==> src/rtl/moving_avg_pkg.sv <==
// Shared constants and elaboration-time helpers for the moving-window averager.
package moving_avg_pkg;

    // Largest supported window exponent (window of 64 samples).
    localparam int MAX_LOG2_DEPTH = 6;

    // Rounding constant added before the divide-by-depth shift.
    // Half-up needs 2**(log2_depth-1); floor mode or a one-entry window adds nothing.
    function automatic int rnd_const(input int round, input int log2_depth);
        if (round != 0 && log2_depth > 0) begin
            return 1 << (log2_depth - 1);
        end
        return 0;
    endfunction

    // Pointer width, kept at least one bit so a one-entry window still has a legal vector.
    function automatic int ptr_width(input int log2_depth);
        return (log2_depth > 0) ? log2_depth : 1;
    endfunction

endpackage

==> src/rtl/moving_avg_delay_line.sv <==
// Sample ring buffer: stores the last DEPTH accepted samples and exposes the
// entry about to be overwritten so the caller can subtract it from a running sum.
module moving_avg_delay_line
    import moving_avg_pkg::*;
#(
    parameter int DATA_W     = 8,
    parameter int LOG2_DEPTH = 2
) (
    input  logic              clk,
    input  logic              rst,
    input  logic              clr,
    input  logic              we,
    input  logic [DATA_W-1:0] wr_data,
    output logic [DATA_W-1:0] oldest
);

    localparam int DEPTH = 1 << LOG2_DEPTH;
    localparam int PTR_W = ptr_width(LOG2_DEPTH);

    logic [DATA_W-1:0] entry_reg [DEPTH];
    logic [PTR_W-1:0]  wr_ptr_reg;
    logic [PTR_W-1:0]  wr_ptr_next;

    // Pointer wraps naturally at the power-of-two depth; a one-entry window never moves.
    always_comb begin
        wr_ptr_next = wr_ptr_reg;
        if (LOG2_DEPTH > 0) begin
            wr_ptr_next = wr_ptr_reg + 1'b1;
        end
    end

    // Write pointer: advances on every accepted sample, cleared by rst or clr.
    always_ff @(posedge clk or posedge rst) begin
        if (rst) begin
            wr_ptr_reg <= '0;
        end else if (clr) begin
            wr_ptr_reg <= '0;
        end else if (we) begin
            wr_ptr_reg <= wr_ptr_next;
        end
    end

    // One register per entry so every slot can be zeroed at once by rst/clr.
    generate
        for (genvar gi = 0; gi < DEPTH; gi++) begin : g_entry
            // Entry gi: capture the sample when the pointer addresses this slot.
            always_ff @(posedge clk or posedge rst) begin
                if (rst) begin
                    entry_reg[gi] <= '0;
                end else if (clr) begin
                    entry_reg[gi] <= '0;
                end else if (we && (wr_ptr_reg == PTR_W'(gi))) begin
                    entry_reg[gi] <= wr_data;
                end
            end
        end
    endgenerate

    // Oldest sample is the one the next write will replace; empty slots read as zero.
    assign oldest = entry_reg[wr_ptr_reg];

endmodule

==> src/rtl/moving_avg.sv <==
// Moving-window sum and rounded average over the last 2**LOG2_DEPTH accepted
// signed samples, with output strobe, window-full flag and synchronous clear.
module moving_avg
    import moving_avg_pkg::*;
#(
    parameter int DATA_W     = 8,
    parameter int LOG2_DEPTH = 2,
    parameter int ROUND      = 1
) (
    input  logic                           clk,
    input  logic                           rst,
    input  logic                           clr,
    input  logic                           in_valid,
    input  logic        [DATA_W-1:0]       in_data,
    output logic signed [DATA_W+LOG2_DEPTH-1:0] sum,
    output logic signed [DATA_W-1:0]       avg,
    output logic                           out_valid,
    output logic                           window_full
);

    localparam int DEPTH = 1 << LOG2_DEPTH;
    localparam int SUM_W = DATA_W + LOG2_DEPTH;
    localparam int CNT_W = LOG2_DEPTH + 1;
    localparam logic signed [SUM_W:0] RND_K = (SUM_W + 1)'(rnd_const(ROUND, LOG2_DEPTH));

    logic                    accept;
    logic [DATA_W-1:0]       oldest;
    logic signed [SUM_W-1:0] in_ext;
    logic signed [SUM_W-1:0] old_ext;
    logic signed [SUM_W-1:0] sum_next;
    logic signed [SUM_W:0]   rnd_sum;
    logic signed [DATA_W-1:0] avg_next;
    logic [CNT_W-1:0]        count_reg;
    logic [CNT_W-1:0]        count_next;

    logic signed [SUM_W-1:0]  sum_reg;
    logic signed [DATA_W-1:0] avg_reg;
    logic                     out_valid_reg;
    logic                     window_full_reg;

    // A clear on the same edge discards the incoming sample.
    assign accept = in_valid && !clr;

    moving_avg_delay_line #(
        .DATA_W     (DATA_W),
        .LOG2_DEPTH (LOG2_DEPTH)
    ) u_delay_line (
        .clk     (clk),
        .rst     (rst),
        .clr     (clr),
        .we      (accept),
        .wr_data (in_data),
        .oldest  (oldest)
    );

    // Running-sum update, rounding and shift; SUM_W bits cannot overflow for a full window.
    always_comb begin
        in_ext   = SUM_W'($signed(in_data));
        old_ext  = SUM_W'($signed(oldest));
        sum_next = sum_reg + in_ext - old_ext;
        // One extra bit so adding the rounding constant to the largest sum cannot wrap.
        rnd_sum  = (SUM_W + 1)'(sum_next) + RND_K;
        avg_next = DATA_W'(rnd_sum >>> LOG2_DEPTH);
        count_next = (count_reg == CNT_W'(DEPTH)) ? count_reg : count_reg + 1'b1;
    end

    // Accumulator, average, fill counter and output strobes.
    always_ff @(posedge clk or posedge rst) begin
        if (rst) begin
            sum_reg         <= '0;
            avg_reg         <= '0;
            count_reg       <= '0;
            out_valid_reg   <= 1'b0;
            window_full_reg <= 1'b0;
        end else if (clr) begin
            sum_reg         <= '0;
            avg_reg         <= '0;
            count_reg       <= '0;
            out_valid_reg   <= 1'b0;
            window_full_reg <= 1'b0;
        end else if (accept) begin
            sum_reg         <= sum_next;
            avg_reg         <= avg_next;
            count_reg       <= count_next;
            out_valid_reg   <= 1'b1;
            window_full_reg <= (count_next == CNT_W'(DEPTH));
        end else begin
            out_valid_reg   <= 1'b0;
        end
    end

    assign sum         = sum_reg;
    assign avg         = avg_reg;
    assign out_valid   = out_valid_reg;
    assign window_full = window_full_reg;

endmodule

==> config.mk <==
export PLATFORM = ihp-sg13g2
export DESIGN_NAME = moving_avg
export DESIGN_NICKNAME = d
export VERILOG_FILES = /design/src/rtl/moving_avg_pkg.sv /design/src/rtl/moving_avg_delay_line.sv /design/src/rtl/moving_avg.sv
export SDC_FILE = /design/constraint.sdc
export NUM_CORES = 1
export LEC_CHECK = 0
export ABC_AREA = 1
export BUFFER_PORTS_ARGS = -buffer_cell sg13g2_buf_2
export CAP_MARGIN = 10
export CORE_MARGIN = 20
export CORE_UTILIZATION = 50
export CTS_CLUSTER_SIZE = 6
export DETAILED_ROUTE_END_ITERATION = 7
export HOLD_SLACK_MARGIN = 0.03
export PLACE_DENSITY = 0.71
export SKIP_CTS_REPAIR_TIMING = 1
export SLEW_MARGIN = 30
export SYNTH_ARGS = -nofsm -noshare
export SYNTH_HDL_FRONTEND = slang
export SYNTH_SLANG_ARGS = --single-unit
==> constraint.sdc <==
create_clock -name clk -period 4.7 [get_ports clk]
set_input_delay 0.47 -clock clk [delete_from_list [all_inputs] [get_ports clk]]
set_output_delay 0.47 -clock clk [all_outputs]
set_load 0.05 [all_outputs]
# After elaboration in Yosys (flattened, before gate mapping)
# Index checks and enable logic that the tools add are counted.
# totals
reg_bits,57
latch_bits,0
mem_bits_rw,0
romBits,0
inputBits,12
out_inout_bits,20
mem_count,0
# op_classes
addsub,5
mul,0
div_mod_pow,0
order_cmp,1
eq_ne,5
shift,0
muxes,24
bitwise,1
reduce_logical,12
# ops
cell,count
8-bit 2-to-1 mux,12
10-bit 2-to-1 mux,2
8-bit binary-select mux with 2-bit select,1
"10-bit by 3-bit adder with 10-bit output, second input constant",1
10-bit by 8-bit adder with 10-bit output,1
2-bit nonzero test,5
10-bit by 8-bit subtractor with 10-bit output,1
3-bit 2-to-1 mux,3
"3-bit == test, second input constant",2
1-bit logical AND,5
"2-bit == test, second input constant",2
1-bit 2-to-1 mux,4
2-bit 2-to-1 mux,2
"3-bit by 1-bit adder with 3-bit output, second input constant",1
"3-bit greater-or-equal comparator, second input constant",1
2-bit NOT with 3-bit output,1
"2-bit by 1-bit adder with 2-bit output, second input constant",1
"2-bit by 1-bit == test with 1-bit output, second input constant",1
2-bit logical NOT,1
1-bit logical NOT,1

# Depth between registers and ports, before layout
# Gate-level depths: netlist (run 1).
# depth
ltp_word,8
ltp_mapped,30
mapped_depth_nobuf,29

# Cells and area by module
# Synthesis (run 1) repeated with hierarchy kept, for this count alone.
# hier_totals
hier_cells,425
area_unflattened_um2,6121.7
# modules_own_cells
module,instances,cells_per_inst,area_each_um2
moving_avg_delay_line,1,208,3249.6
moving_avg,1,217,2872.2

# Worst setup path after synthesis (run 1)
# Ideal clock, no wire load.
# synth_path
path_type,flip-flop to flip-flop
startpoint,reg u_delay_line.wr_ptr_reg[1]
endpoint,"reg avg_reg[7], in the netlist avg[7]"
setup_time_ns,0.118
t_arrival_ns,2.002
required_ns,4.582
setup_slack_ns,2.580
stages_incl_launch_ff,23
n_path_buf,0
synth_period_minus_slack_ns,2.120
path_cell_list,dfrbpq_1 -> nand2_2 -> o21ai_1 -> nor2_1 -> nand2_2 -> nand3_1 -> nand3_1 -> nand2_2 -> o21ai_1 -> xor2_1 -> inv_2 -> nor2_2 -> inv_1 -> nor2_2 -> inv_2 -> nor2_2 -> nand2_2 -> or2_1 -> nor2_2 -> inv_1 -> nand2_1 -> nand3_1 -> nand2_1
# synth_between
elab_chain_cells,8
# synth_rtl
item,line,rtl
"start, declared",moving_avg_delay_line.sv:21,logic [PTR_W-1:0] wr_ptr_reg;
"start signal, assigned",moving_avg_delay_line.sv:39,wr_ptr_reg <= wr_ptr_next;
2-bit NOT with 3-bit output (implied by the code),moving_avg_delay_line.sv:60,assign oldest = entry_reg[wr_ptr_reg];
8-bit binary-select mux with 2-bit select,moving_avg_delay_line.sv:60,
8-bit 2-to-1 mux (implied by the code) (2 in series),moving_avg_delay_line.sv:60,
10-bit by 8-bit subtractor with 10-bit output,moving_avg.sv:60,sum_next = sum_reg + in_ext - old_ext;
10-bit by 3-bit adder with 10-bit output,moving_avg.sv:62,rnd_sum = (SUM_W + 1)'(sum_next) + RND_K;
8-bit 2-to-1 mux,moving_avg.sv:81,end else if (accept) begin
8-bit 2-to-1 mux,moving_avg.sv:75,end else if (clr) begin
"end signal, assigned",moving_avg.sv:83,avg_reg <= avg_next;
"end, declared",moving_avg.sv:37,logic signed [DATA_W-1:0] avg_reg;
# No other way between the ends. The select of a mux whose other input is x is not followed.
# A chain may end at the register's enable or synchronous reset.

# Worst setup path after layout (run 1)
# layout_path
startpoint,reg u_delay_line.wr_ptr_reg[0]
endpoint,"reg avg_reg[7], in the netlist avg[7]"
# The elaborated chain is that of the path after synthesis.

==> flow_summary.json, run 1 <==
{
  "outcome": "finished with violations",
  "violations": "max-fanout violations",
  "wl_metal3_mm": 4.270,
  "finalHoldViolCount": 0,
  "crit_chain": "nand2_2, buf_1, o21ai_1, nor2_1, nand2_2, nand3_1, nand3_1, nand2_2, o21ai_1, xor2_1, inv_2, nor2_2, inv_1, nor2_2, inv_2, nor2_2, nand2_2, or2_1, nor2_2, inv_1, nand2_1, nand3_1, nand2_1",
  "wl_per_cell_um": 21.50,
  "largest_reg_flops": 32,
  "antenna_found_initial": 0,
  "whs_ns": 0.2917,
  "cp_slowest_cell": "dfrbpq_1",
  "numPortBuffers": 31,
  "highest-signal-layer": "Metal5",
  "drtIter0Drc": 109,
  "holdCritPathClass": "reg -> reg",
  "worstPathArrival_ns": 2.71,
  "dpl_worst_slack_ns": 2.251,
  "critPathLaunch": "u_delay_line.wr_ptr_reg[0]",
  "cts_tree": "built",
  "start_util_pct": 52.44,
  "cts_buffer_depth": 2,
  "synth_fp_nets": 388,
  "finalSetupViolCount": 0,
  "antenna_left": 0,
  "drv_cap": 0,
  "slew_violations": 0,
  "fin_ws_ns": 2.201,
  "ios": 32,
  "synthTopCellsByArea": "dfrbpq_1 (49%), nand2_1 (11%), o21ai_1 (7.5%), mux2_1 (6.0%), inv_1 (4.7%)",
  "worstHoldStart": "avg[3]",
  "worst_setup_path_start_kind": "register",
  "slowest_delay_ns": 0.27,
  "final_common_cell": "nand2_1",
  "die_width_um": 146.8,
  "max_clock_freq_ghz": 0.4002,
  "synthesis.area_um2": 5703,
  "drt_pass1_iterations": 7,
  "tap_cells": 0,
  "fin_tns_setup_ns": 0,
  "fin_worst_skew_ns": 0.01010,
  "grt_usage_pct": 6.483,
  "drv_fanout": 1,
  "crit_buf_inv": 5,
  "num_rows": 27,
  "ys_types": 24,
  "synth_top_area_share_pct": 48.97,
  "drc": 0,
  "wl_metal2_mm": 4.960,
  "cp_max_fo": 8,
  "worstPathRequired_ns": 4.91,
  "area_growth_pct": 13.84,
  "final_cell_mix": "nand2_1 (83), dfrbpq_1 (57), inv_1 (56)",
  "clkTransAtPathRegs_ns": 0.03,
  "yosys.area.top_type": "dfrbpq_1",
  "die_h_um": 146.8,
  "cts_num_sinks": 57,
  "vias": 2587,
  "slew_headroom_pct": 90.30,
  "synth_cells": 376,
  "layout-drive-gt1-share_pct": 14.19,
  "synth-seq-area-share_pct": 48.97,
  "core-area_um2": 10880,
  "p_per_area_nw_per_um2": 315.1,
  "wl_mm": 9.547,
  "yosys_warnings": 1,
  "cts_buffers": 17,
  "grt_pass1_vias": 2604,
  "avgSynthCellArea_um2": 15.17,
  "crit_family": "simple AND/OR/NAND/NOR gates",
  "n_antenna_cell": 0,
  "gp_congestion": 0.4938,
  "h-tree-depth": 4,
  "grt_max_degree": 17,
  "r2r-start": "u_delay_line.wr_ptr_reg[0]",
  "root_buffer": "buf_4",
  "grt-ovfl-total": 0,
  "period_needed_ns": 2.499,
  "die_area_um2": 21550,
  "worstSetupPathType": "reg -> reg",
  "dp_hpwl_mm": 7.488,
  "end_kind": "register",
  "routed_via_density": 5.827,
  "rsz0062_at_grt": "no",
  "final_nets": 451,
  "clk_latency_ns": 0.34,
  "tightest_slew_ns": 0.2433,
  "p_leak_nw": 306.6,
  "grt_first_pass_wirelength_mm": 15.62,
  "min_period_over_period_pct": 53.17,
  "dr_wl_metal4_um": 296,
  "ir_drop_mv": 4.712,
  "ys_ff_latch": 57
}
cell usage after synthesis (all sizes together):
library cell  count
nand2            87
dfrbpq           57
inv              53
o21ai            47
nor2             30
mux2             19
nand3            13
xnor2            13
xor2             13
a21oi            12
a21o              7
buf               6
a221oi            4
and2              4
nand2b            3
a22oi             2
nor2b             2
nor3              2
and3              1
or2               1
worst paths after layout:
kind / end / slack, ns / cells past startpoint
setup / recovery: avg[7] / 2.20 / 23
hold / removal: avg[3] / 0.29 / 2
setup reg to reg: avg[7] / 2.20 / 23
hold reg to reg: avg[3] / 0.29 / 2
max in group asynchronous: u_delay_line.entry_reg[24] / 3.44 / 5
min in group asynchronous: sum[6] / 0.51 / 2
worst register-to-register path: cells and delay by family (launching register included):
kind | cells | stage delay [ns]
and+or+nand+nor | 15 | 1.23
buffers and inverters | 5 | 0.35
AOI/OAI and AO/OA | 2 | 0.33
DFF | 1 | 0.27
xor gates and xnor gates | 1 | 0.18
logic make-up (layout without fill, tap and decap cells):
kind of cell | count (synthesis) | count (layout) | synth area share, %
XOR/XNOR | 26 | 26 | 6.618
flip-flops | 57 | 57 | 48.97
multiplexers | 19 | 19 | 6.045
AO/OA/AOI/OAI | 72 | 72 | 12.34
AND/OR/NAND/NOR | 143 | 143 | 19.79
buffers and inverters | 59 | 127 | 6.236
final cells by class:
type,count,area (µm²)
timing repair buffer,50,419.1
inverter,53,295.7
clock inverter,7,38.10
sequential,57,2792
clock buffer,17,391.9
fill,597,4384
multi-input combinational,260,2555
routing by layer:
metal	vias to the layer above	track usage [%]
Metal1	1394	-
Metal2	1133	16.18
Metal3	58	10.44
Metal4	2	0
Metal5	-	0
power breakdown:
group	internal, mW	switching [mW]	total, mW
Clock	0.261	0.141	0.402
Combinational	0.284	0.491	0.774
Sequential	0.820	0.0493	0.869
through the flow:
step	cells	cell area, µm²	power (mW)	util (%)
detailed placement	420	6062	1.649	55.74
finish	444	6492	2.046	59.69
CTS	444	6492	2.058	59.69
global route	444	6492	2.172	59.69
floorplan	376	5703	1.495	-
global placement	420	6062	1.632	55.74
No activity file was read; power rests on OpenSTA's default activity.
==> run 2, diff against run 1 <==
--- a/config.mk
+++ b/config.mk
@@ -13,7 +13,7 @@
 export CTS_CLUSTER_SIZE = 6
 export DETAILED_ROUTE_END_ITERATION = 7
 export HOLD_SLACK_MARGIN = 0.03
-export PLACE_DENSITY = 0.71
+export PLACE_DENSITY = 0.74
 export SKIP_CTS_REPAIR_TIMING = 1
 export SLEW_MARGIN = 30
 export SYNTH_ARGS = -nofsm -noshare
==> constraint.sdc (replaced) <==
create_clock -name clk -period 2.1 [get_ports clk]
set_input_delay 0.21 -clock clk [delete_from_list [all_inputs] [get_ports clk]]
set_output_delay 0.21 -clock clk [all_outputs]
set_load 0.05 [all_outputs]
==> flow_summary.json, run 2 (synthesis gave the netlist of run 1 again) <==
{
  "drt_pass1_iterations": 4,
  "largest_reg_flops": 32,
  "numPortBuffers": 31,
  "core-area_um2": 10880,
  "p_leak_nw": 282.2,
  "worstSetupPathType": "reg -> reg",
  "wl_mm": 10.31,
  "clkTransAtPathRegs_ns": 0.03,
  "min_period_over_period_pct": 104.4,
  "n_antenna_cell": 0,
  "rsz0062_at_grt": "yes",
  "violations": "max-fanout violations, negative setup slack",
  "wl_per_cell_um": 20.74,
  "fillers": 568,
  "max_clock_freq_ghz": 0.4562,
  "p_per_area_nw_per_um2": 736.7,
  "end_kind": "register",
  "slew_violations": 0,
  "grt_pass1_vias": 2749,
  "cp_common_cell": "nand2_2",
  "cp_max_fo": 5,
  "grt_usage_pct": 6.562,
  "cts_buffers": 17,
  "root_buffer": "buf_4",
  "holdCritPathClass": "in -> reg",
  "routed_via_density": 5.559,
  "die_h_um": 146.8,
  "grt_max_degree": 17,
  "drc": 0,
  "drtIter0Drc": 139,
  "period_needed_ns": 2.192,
  "fin_ws_ns": -0.09179,
  "final_nets": 504,
  "cts_buffer_depth": 2,
  "finalHoldViolCount": 0,
  "clk_latency_ns": 0.32,
  "grt-ovfl-total": 0,
  "worstPathRequired_ns": 2.31,
  "die_area_um2": 21550,
  "tightest_slew_ns": 0.2747,
  "slowest_delay_ns": 0.23,
  "antenna_found_initial": 0,
  "final_common_cell": "nand2_1",
  "area_growth_pct": 23.07,
  "num_rows": 27,
  "worstPathArrival_ns": 2.40,
  "finish.utilization_pct": 64.53,
  "p_total_mw": 5.170,
  "grt_first_pass_wirelength_mm": 16.20,
  "dp_hpwl_mm": 8.025,
  "die_width_um": 146.8,
  "drv_cap": 0,
  "final_cell_mix": "nand2_1 (66), buf_1 (62), inv_1 (55), dfrbpq_1 (55), o21ai_1 (47)",
  "ios": 32,
  "tap_cells": 0,
  "finalSetupViolCount": 3,
  "vias": 2763,
  "antenna_left": 0,
  "gp_congestion": 0.4931,
  "layout-drive-gt1-share_pct": 20.12,
  "fin_worst_skew_ns": 0.003472,
  "worst_setup_path_start_kind": "register",
  "drv_fanout": 1,
  "cts_num_sinks": 57,
  "h-tree-depth": 4,
  "slew_headroom_pct": 89.05,
  "start_util_pct": 52.44,
  "dpl_worst_slack_ns": -0.1765,
  "cp_slowest_cell": "dfrbpq_2",
  "outcome": "finished with violations",
  "cts_tree": "built",
  "ir_drop_mv": 17.56
}
==> run 2: stage by stage <==
step	hold slack (ns)	setup TNS, ns	std cells	instance area [µm²]
finish	0.2000	-0.1639	497	7018
global route	0.2009	-1.272	497	7018
CTS	0.1843	-0.7112	490	6842
detailed placement	0.2845	-0.5918	466	6412
global placement	0.2842	-0.05930	466	6412
floorplan	0.2800	0	376	5704
==> run 2: where the power goes <==
part	switching [mW]	internal, mW	total [mW]
clock network	0.311	0.582	0.893
logic	1.33	0.996	2.33
registers	0.109	1.84	1.95
==> run 2: worst paths after layout <==
check	cells after the start	endpoint	start	slack [ns]
max reg2reg	27	avg[7]	u_delay_line.wr_ptr_reg[1]	-0.09
min in group asynchronous	2	sum[9]	rst	0.25
min	5	u_delay_line.entry_reg[7]	in_data[7]	0.20
min reg2reg	2	avg[7]	avg[7]	0.29
max in group asynchronous	4	u_delay_line.entry_reg[25]	rst	1.41
max	27	avg[7]	u_delay_line.wr_ptr_reg[1]	-0.09
==> run 2: final cells by class <==
class                           count  area (µm²)  share of cell area [%]
Clock buffer                       17       391.9                   5.584
Clock inverter                      7       38.10                  0.5429
Inverter                           53       301.2                   4.292
Multi-Input combinational cell    260        2649                   37.75
Sequential cell                    57        2796                   39.84
Timing Repair Buffer              103       841.9                   12.00
==> run 2: per-layer routing <==
metal | wire length, µm | vias to the layer above | share of wire (%) | global-route usage, %
Metal1 | - | 1502 | - | -
Metal2 | 5594 | 1208 | 54 | 15.77
Metal3 | 4462 | 51 | 43 | 10.93
Metal4 | 246 | 2 | 2.4 | 0.1289
Metal5 | 3 | - | 0.029 | 0
==> run 2: worst max-delay path: cells and delay by family, from the launching register on <==
family | cells | cell delay [ns]
AND/OR/NAND/NOR | 17 | 1.12
XOR/XNOR | 1 | 0.18
AO/OA/AOI/OAI | 1 | 0.15
flip-flops | 1 | 0.23
buffers and inverters | 8 | 0.38
==> run 3, diff against run 2 <==
--- a/config.mk
+++ b/config.mk
@@ -13,7 +13,7 @@
 export CTS_CLUSTER_SIZE = 6
 export DETAILED_ROUTE_END_ITERATION = 7
 export HOLD_SLACK_MARGIN = 0.03
-export PLACE_DENSITY = 0.74
+export PLACE_DENSITY = 0.71
 export SKIP_CTS_REPAIR_TIMING = 1
 export SLEW_MARGIN = 30
 export SYNTH_ARGS = -nofsm -noshare
==> constraint.sdc (replaced) <==
create_clock -name clk -period 2.7 [get_ports clk]
set_input_delay 0.27 -clock clk [delete_from_list [all_inputs] [get_ports clk]]
set_output_delay 0.27 -clock clk [all_outputs]
set_load 0.05 [all_outputs]
==> flow_summary.json, run 3 (synthesis gave the netlist of run 1 again) <==
{
  "slew_headroom_pct": 89.59,
  "routed_via_density": 5.760,
  "die_area_um2": 21550,
  "crit_family": "simple AND/OR/NAND/NOR gates",
  "crit_chain": "nor2_2, buf_1, nand2_1, o21ai_1, a221oi_1, xnor2_1, xnor2_1, xnor2_1, xor2_1, inv_2, nor2_2, inv_1, nor2_2, inv_2, nor2_2, nand2_2, or2_1, nor2_2, inv_1, nand2_1, nand3_1, nand2_1",
  "slew_violations": 0,
  "max_clock_freq_ghz": 0.4096,
  "num_rows": 27,
  "antenna_left": 0,
  "worstSetupPathType": "reg -> reg",
  "p_total_mw": 3.586,
  "dp_hpwl_mm": 7.598,
  "finalHoldViolCount": 0,
  "layout-drive-gt1-share_pct": 14.57,
  "grt-ovfl-total": 0,
  "fin_tns_setup_ns": 0,
  "end_kind": "register",
  "tap_cells": 0,
  "p_leak_nw": 308.5,
  "tightest_slew_ns": 0.2610,
  "final_cell_mix": "nand2_1 (83), inv_1 (56), dfrbpq_1 (56)",
  "grt_first_pass_wirelength_mm": 15.72,
  "drc": 0,
  "die_h_um": 146.8,
  "largest_reg_flops": 32,
  "stdcell_area_um2": 6510,
  "area_growth_pct": 14.16,
  "cts_tree": "built",
  "hold_path_end": "out_valid",
  "antenna_found_initial": 0,
  "fillers": 587,
  "hold_depth": 2,
  "stdcell_count": 446,
  "final_common_cell": "nand2_1",
  "min_period_over_period_pct": 90.41,
  "ir_drop_mv": 8.404,
  "worstPathArrival_ns": 2.65,
  "final_nets": 453,
  "root_buffer": "buf_4",
  "wl_per_cell_um": 21.87,
  "grt_usage_pct": 6.404,
  "grt_max_degree": 17,
  "drtIter0Drc": 115,
  "worstHoldStart": "clr",
  "finish.utilization_pct": 59.86,
  "place_area_um2": 6064,
  "drv_cap": 0,
  "cts_buffers": 17,
  "period_needed_ns": 2.441,
  "worstPathRequired_ns": 2.91,
  "cp_slowest_cell": "dfrbpq_1",
  "clkTransAtPathRegs_ns": 0.03,
  "drt_pass1_iterations": 4,
  "p_per_area_nw_per_um2": 550.8,
  "finalSetupViolCount": 0,
  "vias": 2569,
  "grt_pass1_vias": 2574,
  "slowest_delay_ns": 0.27,
  "dp_cells": 420,
  "cts_num_sinks": 57,
  "cp_common_cell": "nor2_2",
  "cts_buffer_depth": 2,
  "ios": 32,
  "n_antenna_cell": 0,
  "holdCritPathClass": "in -> reg",
  "gp_congestion": 0.4887,
  "reg2reg_depth": 22,
  "fin_worst_skew_ns": 0.005217,
  "drv_fanout": 1,
  "outcome": "finished with violations",
  "rrSetupSlack_ns": 0.26,
  "wl_mm": 9.755,
  "start_util_pct": 52.44,
  "worst_setup_path_start_kind": "register",
  "crit_buf_inv": 5,
  "clk_latency_ns": 0.33,
  "violations": "max-fanout violations",
  "die_width_um": 146.8,
  "h-tree-depth": 4,
  "core-area_um2": 10880,
  "r2r-start": "u_delay_line.wr_ptr_reg[0]",
  "numPortBuffers": 31,
  "cp_max_fo": 8,
  "r2r_end": "avg[7]"
}
-- run 3: cell count changes in the layout (fill, tap and decap cells not counted), sizes merged --
cell and delta:
buf -51
-- run 3: layer usage --
layer	up-vias	GRT usage (%)	wire, µm
Metal5	-	0	0
Metal4	0	0	281
Metal3	41	10.49	4371
Metal2	1139	15.75	5101
Metal1	1389	-	-
-- run 3: stage by stage --
| stage | hold slack (ns) | setup WS, ns |
|---|---|---|
| finish | 0.1510 | 0.2588 |
| global route | 0.1340 | -0.001161 |
| CTS | 0.1399 | 0.2144 |
| detailed placement | 0.2825 | 0.2524 |
| global placement | 0.2834 | 0.3985 |
| floorplan | 0.2800 | 0.5797 |
-- run 3: worst max path at each step --
stage	slack, ns	from	cells past startpoint	endpoint
2_1_floorplan	0.58	u_delay_line.wr_ptr_reg[1]	22	avg[7]
3_3_place_gp	0.40	u_delay_line.wr_ptr_reg[0]	23	avg[7]
6_report	0.26	u_delay_line.wr_ptr_reg[0]	22	avg[7]
5_1_grt	-0.001	u_delay_line.wr_ptr_reg[0]	21	avg[7]
4_1_cts	0.21	u_delay_line.wr_ptr_reg[0]	23	avg[7]
3_5_place_dp	0.25	u_delay_line.wr_ptr_reg[0]	23	avg[7]
-- run 3: power breakdown --
| part | switching, mW | internal (mW) |
|---|---|---|
| combinational | 0.870 | 0.498 |
| clock | 0.249 | 0.453 |
| sequential | 0.0873 | 1.43 |
| total | 1.21 | 2.38 |
-- run 3: final cells by class --
type / instances / area [µm²] / area share (%)
sequential: 57 / 2794 / 42.92
multi-input combinational: 260 / 2555 / 39.24
timing repair buffer: 52 / 435.5 / 6.689
clock buffer: 17 / 391.9 / 6.020
inverter: 53 / 295.7 / 4.543
clock inverter: 7 / 38.10 / 0.5853
-- run 3: worst register-to-register path: stages, from the launching register on --
cell and delay [ns]:
dfrbpq_1 0.27, nor2_2 0.09, buf_1 0.14, nand2_1 0.05
o21ai_1 0.05, a221oi_1 0.15, xnor2_1 0.16, xnor2_1 0.14
xnor2_1 0.13, xor2_1 0.17, inv_2 0.06, nor2_2 0.08
inv_1 0.06, nor2_2 0.10, inv_2 0.05, nor2_2 0.09
nand2_2 0.08, or2_1 0.15, nor2_2 0.08, inv_1 0.04
nand2_1 0.04, nand3_1 0.07, nand2_1 0.05
